--- src/rtl/dma_bus_controller.sv ---
// dma_bus_controller
//   Bus-master sequencer for the DMA engine. Copies `len` words between
//   memory (bus_type 2'b00) and an IO device (bus_type 2'b11), one read into
//   an internal buffer followed by one write out of it per word. The shared
//   data bus is obtained from the CPU side through bus_req/bus_grant. At most
//   BURST_LEN words are moved per grant, then the request drops for a cycle
//   so the CPU side gets a chance at the bus.
//
// Bus handshake: while bus_valid=1 the op/type/addr (and wdata for writes)
//   are held stable; the cycle completes on the rising edge where bus_ready=1.
//   bus_ready is ignored while bus_valid=0. bus_grant is only looked at in
//   REQ and is expected to stay high for as long as bus_req stays high.
//
// Ports
//   clk, rst_n            clock (posedge), asynchronous active-low reset
//   start, dir            begin a transfer (IDLE only); 0 mem->IO, 1 IO->mem
//   src_addr, dst_addr    first source / destination address
//   len                   number of words (0 finishes without touching the bus)
//   abort                 stop at the next word boundary (sticky while busy)
//   bus_req, bus_grant    bus arbitration handshake
//   bus_valid, bus_op     cycle valid; 2'b01 read, 2'b00 write
//   bus_type, bus_addr    2'b00 memory / 2'b11 IO; current address
//   bus_rdata, bus_wdata  read data in, buffered write data out
//   bus_ready             slave completes the current cycle
//   busy, done, aborted   status: not idle, end pulse, ended early
//   words_left            words still to move
//   state_dbg             current FSM state, for debug and checkers
module dma_bus_controller #(
    parameter int DATA_W    = 32,
    parameter int ADDR_W    = 8,
    parameter int LEN_W     = 8,
    parameter int BURST_LEN = 4
) (
    input  logic              clk,
    input  logic              rst_n,
    input  logic              start,
    input  logic              dir,
    input  logic [ADDR_W-1:0] src_addr,
    input  logic [ADDR_W-1:0] dst_addr,
    input  logic [LEN_W-1:0]  len,
    input  logic              abort,
    output logic              bus_req,
    input  logic              bus_grant,
    output logic              bus_valid,
    output logic [1:0]        bus_op,
    output logic [1:0]        bus_type,
    output logic [ADDR_W-1:0] bus_addr,
    input  logic [DATA_W-1:0] bus_rdata,
    output logic [DATA_W-1:0] bus_wdata,
    input  logic              bus_ready,
    output logic              busy,
    output logic              done,
    output logic              aborted,
    output logic [LEN_W-1:0]  words_left,
    output logic [2:0]        state_dbg
);

    localparam logic [1:0] OP_READ  = 2'b01;
    localparam logic [1:0] OP_WRITE = 2'b00;
    localparam logic [1:0] TY_MEM   = 2'b00;
    localparam logic [1:0] TY_IO    = 2'b11;

    // Counter holds 0..BURST_LEN; BURST_LAST is the value seen in the NEXT
    // that finishes the final word of a grant.
    localparam int          BW         = $clog2(BURST_LEN + 1);
    localparam logic [BW-1:0] BURST_LAST = BW'(BURST_LEN - 1);

    typedef enum logic [2:0] {
        IDLE  = 3'd0,
        REQ   = 3'd1,
        READ  = 3'd2,
        WRITE = 3'd3,
        NEXT  = 3'd4,
        REL   = 3'd5,
        DONE  = 3'd6
    } state_t;

    state_t              state_q, state_next;
    logic                dir_q;
    logic [ADDR_W-1:0]   src_q, dst_q;
    logic [LEN_W-1:0]    words_left_q;
    logic [DATA_W-1:0]   buffer_q;
    logic                abort_flag_q;
    logic                aborted_q;
    logic [BW-1:0]       burst_cnt_q;

    always_ff @(posedge clk or negedge rst_n) begin
        if (!rst_n) begin
            state_q <= IDLE;
        end else begin
            state_q <= state_next;
        end
    end

    always_comb begin
        state_next = state_q;
        bus_req    = 1'b0;
        bus_valid  = 1'b0;
        bus_op     = OP_WRITE;
        bus_type   = TY_MEM;
        bus_addr   = '0;
        bus_wdata  = '0;
        case (state_q)
            IDLE: begin
                if (start) begin
                    state_next = (len == '0) ? DONE : REQ;
                end
            end
            REQ: begin
                bus_req = 1'b1;
                if (bus_grant) begin
                    state_next = abort_flag_q ? DONE : READ;
                end
            end
            READ: begin
                bus_req   = 1'b1;
                bus_valid = 1'b1;
                bus_op    = OP_READ;
                bus_type  = dir_q ? TY_IO : TY_MEM;
                bus_addr  = src_q;
                if (bus_ready) begin
                    state_next = WRITE;
                end
            end
            WRITE: begin
                bus_req   = 1'b1;
                bus_valid = 1'b1;
                bus_op    = OP_WRITE;
                bus_type  = dir_q ? TY_MEM : TY_IO;
                bus_addr  = dst_q;
                bus_wdata = buffer_q;
                if (bus_ready) begin
                    state_next = NEXT;
                end
            end
            NEXT: begin
                bus_req = 1'b1;
                // words_left still holds the pre-decrement count here.
                if (words_left_q == LEN_W'(1) || abort_flag_q) begin
                    state_next = DONE;
                end else if (burst_cnt_q == BURST_LAST) begin
                    state_next = REL;
                end else begin
                    state_next = READ;
                end
            end
            REL:     state_next = REQ;
            DONE:    state_next = IDLE;
            default: state_next = IDLE;
        endcase
    end

    always_ff @(posedge clk or negedge rst_n) begin
        if (!rst_n) begin
            dir_q        <= 1'b0;
            src_q        <= '0;
            dst_q        <= '0;
            words_left_q <= '0;
            buffer_q     <= '0;
            abort_flag_q <= 1'b0;
            aborted_q    <= 1'b0;
            burst_cnt_q  <= '0;
        end else begin
            case (state_q)
                IDLE: begin
                    if (start) begin
                        dir_q        <= dir;
                        src_q        <= src_addr;
                        dst_q        <= dst_addr;
                        words_left_q <= len;
                        abort_flag_q <= 1'b0;
                        aborted_q    <= 1'b0;
                        burst_cnt_q  <= '0;
                    end
                end
                READ: begin
                    if (bus_ready) begin
                        buffer_q <= bus_rdata;
                    end
                end
                NEXT: begin
                    words_left_q <= words_left_q - LEN_W'(1);
                    burst_cnt_q  <= burst_cnt_q + BW'(1);
                    // Only the memory-side address walks; the IO port is fixed.
                    if (dir_q) begin
                        dst_q <= dst_q + ADDR_W'(1);
                    end else begin
                        src_q <= src_q + ADDR_W'(1);
                    end
                end
                REL:     burst_cnt_q <= '0;
                default: ;
            endcase

            if (state_q != IDLE && abort) begin
                abort_flag_q <= 1'b1;
            end

            // Decide the aborted status on the way into DONE so it is
            // visible together with the done pulse; it then holds until
            // the next start clears it.
            if (state_q != IDLE && state_q != DONE && state_next == DONE) begin
                aborted_q <= abort_flag_q | abort;
            end
        end
    end

    assign busy       = (state_q != IDLE);
    assign done       = (state_q == DONE);
    assign aborted    = aborted_q;
    assign words_left = words_left_q;
    assign state_dbg  = state_q;

endmodule

--- config.mk ---
export PLATFORM = ihp-sg13g2
export DESIGN_NAME = dma_bus_controller
export DESIGN_NICKNAME = d
export VERILOG_FILES = /design/src/rtl/dma_bus_controller.sv
export SDC_FILE = /design/constraint.sdc
export NUM_CORES = 1
export LEC_CHECK = 0
export ABC_AREA = 1
export BUFFER_PORTS_ARGS = -buffer_cell sg13g2_buf_2
export CAP_MARGIN = 5
export CORE_ASPECT_RATIO = 1.1
export CORE_MARGIN = 25
export CORE_UTILIZATION = 50
export DETAILED_ROUTE_END_ITERATION = 6
export GPL_ROUTABILITY_DRIVEN = 0
export GPL_TIMING_DRIVEN = 0
export PLACE_DENSITY_LB_ADDON = 0.05
export SKIP_LAST_GASP = 1
export SYNTH_ARGS = -nofsm -noshare
export SYNTH_HDL_FRONTEND = slang
export SYNTH_SLANG_ARGS = --single-unit
export TNS_END_PERCENT = 20
--- constraint.sdc ---
create_clock -name clk -period 1.7 [get_ports clk]
set_input_delay 0.255 -clock clk [delete_from_list [all_inputs] [get_ports clk]]
set_output_delay 0.255 -clock clk [all_outputs]
set_load 0.01 [all_outputs]
==> impl_metrics.toml <==
[worst_hold_path]
min_path_type = "input port to register"

[yosys]
synthesis.area_um2 = 6310
ys.flop_type = "dfrbpq_1"
synthTopCellsByArea = "dfrbpq_1 50%, mux2_1 9.2%, nand2_1 6.4%"
synthesis.instances = 401
yosys.cell_count.top_type = "dfrbpq_1"
yosys_register_bits = 65
synthesis.yosys.warnings = 1
synth_cell_types = 28
postSynthAreaPerCell_um2 = 15.7
part_of_the_yosys_area_used_for_sequential_elements_pct = 50.4
synth_largest_area_cell = "dfrbpq_1"
synthesized_net_count = 464
synth_top_cells_by_count = "65 x dfrbpq_1, 56 x nand2_1, 41 x nor2_1"
synth.top_cell.area_share_pct = 50.4

[setup_path]
criticalPathCategory = "register to output pin"
worst_ep_arrival_time_ns = 1.33
timing.critical_path.fanout_max = 8
worstSetupEndpointType = "output pin"
crit_chain = "buf_8 -> nor2_1 -> inv_2 -> nor2_2 -> inv_4 -> buf_1 -> buf_4 -> nand3b_1 -> buf_2"
cp_data_required_time_ns = 1.44
critical-path-slowest-cell = "dfrbpq_1"
worst_path_largest_cell_delay_ns = 0.20
worst_setup_path_start_kind = "register"

[floorplan]
design.die.area_um2 = 26400
io_pins = 123
fp-row-count = 30
die_w_um = 157
floorplan.core_area_um2 = 12100
chipHeight_um = 168
tapcell.inserted = 0
initial_utilization_pct = 52.2

[clock_network]
clock_tree_from_tritoncts = "built"
clock_path_buffers = 2
tritoncts.num_buffers = 17
clock_tree.htree_level_count = 4
clkLatencyLatePin_ns = 0.33
clock_tree.root_cell = "buf_4"
cts.sink_count = 65
clk_transition_reported_paths_ns = 0.03

[timing]
fanout_violations = 1
timing_max_transition_violations_final = 0
layout_worst_path_cycle_share_pct = 93.2
timing.max_slew.rel_slack_pct = 89.6
fmaxAchievable_ghz = 0.631
maximum_clock_skew_at_final_layout_ns = 0.00480
period_minus_ws_final_ns = 1.58
tightestPinTransition_ns = 0.260
hold_viol_final = 0
timing.final.setup_violations = 0
rsz0062_at_grt = "yes"

[power_and_ir_drop]
power.switching_mw = 2.02
share_clk_of_total_power_pct = 16.9
switching_share_pct = 28.6
power.sequential.fraction_pct = 48.2
power-per-cell-area_nw_per_um2 = 863
p_total_mw = 7.06
portion_of_total_power_attributed_to_combinational_logic_pct = 34.8
maximum_resistive_drop_on_vdd_v = 0.0152
internal_power_mw = 5.04
total_leakage_power_nw = 295

[run_status]
failed_checks = "max-fanout violations"
status = "complete, but fails checks"

[detailed_routing]
drt_first_iter_violations = 183
routed_via_density = 5.51
drt_drc_violations_left = 0
detailroute.via_count = 3248
route.detailed.wl_per_inst_um = 26.1
routed_wirelength_mm = 15.4
antenna_violating_nets_post_route = 0
detail_route.first_pass.iterations = 4

[cells_and_area]
antennaDiodeCount = 0
drive_above_1_share_pct = 28.4
flow.area_growth_from_synthesis_pct = 29.5
design.final.nets = 639
finalNonFillerCells = 589

[global_routing]
first_global_vias = 3336
grt_start_max_net_pins = 17
grt_antenna_before_repair = 0
gr-usage-all-layers_pct = 7.91
gr-total-overflow = 0
grt_pass1_wl_mm = 22.8

[place]
port-buffer-count = 121
post-dp-hpwl_mm = 12.3
numPlacedInstances = 545

[flow_run]
timing.max_cap.violations = 0
stage by stage:
step	util (%)	instance area, um^2	setup slack [ns]	TNS (ns)	hold slack [ns]
after floorplan	-	6310	0.415	0	0.267
after global placement	61.3	7410	0.218	0	0.283
after detailed placement	62.7	7580	0.00318	0	0.287
after CTS	66.9	8080	-0.0531	-0.0531	0.0850
after global routing	67.7	8180	-0.0270	-0.0615	0.0730
final	67.7	8180	0.116	0	0.0976
cell usage in the layout, fill, tap and decap left out, types with 21 or more instances in the layout:
master    netlist  final
buf_1           8     38
inv_1          40     53
a21oi_1        21     21
o21ai_1        38     38
mux2_1         32     32
buf_2           2    126
nor2_1         41     40
nor2b_1        40     40
dfrbpq_1       65     63
nand2_1        56     55
what timing repair did:
action	CTS	global route
setup buffers	2	10
pin swaps	2	3
hold endpoints to repair	0	0
setup endpoints to repair	20	44
hold buffers	0	0
cloned	0	0
gates resized for setup	5	9
cell families after synthesis:
family	synth area share (%)
buf+inv	6.90
compound gates	10.2
simple gates	22.7
xor+xnor	0.460
flops	50.4
other cells	0.115
mux	9.20
final timing paths:
kind,startpoint,to,slack (ns),cells after the start
hold reg to reg,dst_q[7],dst_q[7],0.30,2
setup reg to reg,state_dbg[0],burst_cnt_q[2],0.12,10
max in group asynchronous,rst_n,dir_q,0.86,4
min in group asynchronous,rst_n,buffer_q[18],0.47,3
setup / recovery,state_dbg[0],bus_req,0.12,9
hold / removal,dst_addr[0],dst_q[0],0.1,3
flip-flops by register name, summed over array words and instances (netlist names):
name	cells
dst_q	8
dir_q	1
buffer_q	32
words_left	8
aborted	1
burst_cnt_q	3
state_dbg	3
src_q	8
abort_flag_q	1
layer usage:
| layer | part of all wire (%) | wire (um) | track usage, % | vias up |
|---|---|---|---|---|
| Metal1 | - | - | - | 1718 |
| Metal2 | 51 | 7790 | 19.1 | 1462 |
| Metal3 | 47 | 7180 | 12.8 | 68 |
| Metal4 | 2.8 | 435 | 0.307 | 0 |
| Metal5 | 0 | 0 | 0 | - |
critical path: cells and delay by family, from the launching register on:
kind / cells / cell delay [ns]
buf+inv: 6 / 0.53
flops: 1 / 0.20
simple gates: 3 / 0.26
power by group through the flow:
| stage | combinational (mW) | sequential, mW | clock, mW |
|---|---|---|---|
| floorplan | 1.54 | 3.35 | 0 |
| global placement | 2.31 | 3.39 | 0 |
| detailed placement | 2.40 | 3.42 | 0 |
| CTS | 2.44 | 3.40 | 1.22 |
| global route | 2.73 | 3.47 | 1.29 |
| finish | 2.46 | 3.40 | 1.20 |
layout make-up:
| cell class | instances | area [um^2] |
|---|---|---|
| Fill cell | 631 | 3910 |
| Sequential cell | 65 | 3190 |
| Multi-Input combinational cell | 276 | 2690 |
| Timing Repair Buffer | 156 | 1370 |
| Clock buffer | 17 | 392 |
| Inverter | 44 | 258 |
| Buffer | 15 | 187 |
| Clock inverter | 15 | 81.6 |
| Tie cell | 1 | 7.26 |
No activity file was read; power rests on OpenSTA's default activity.
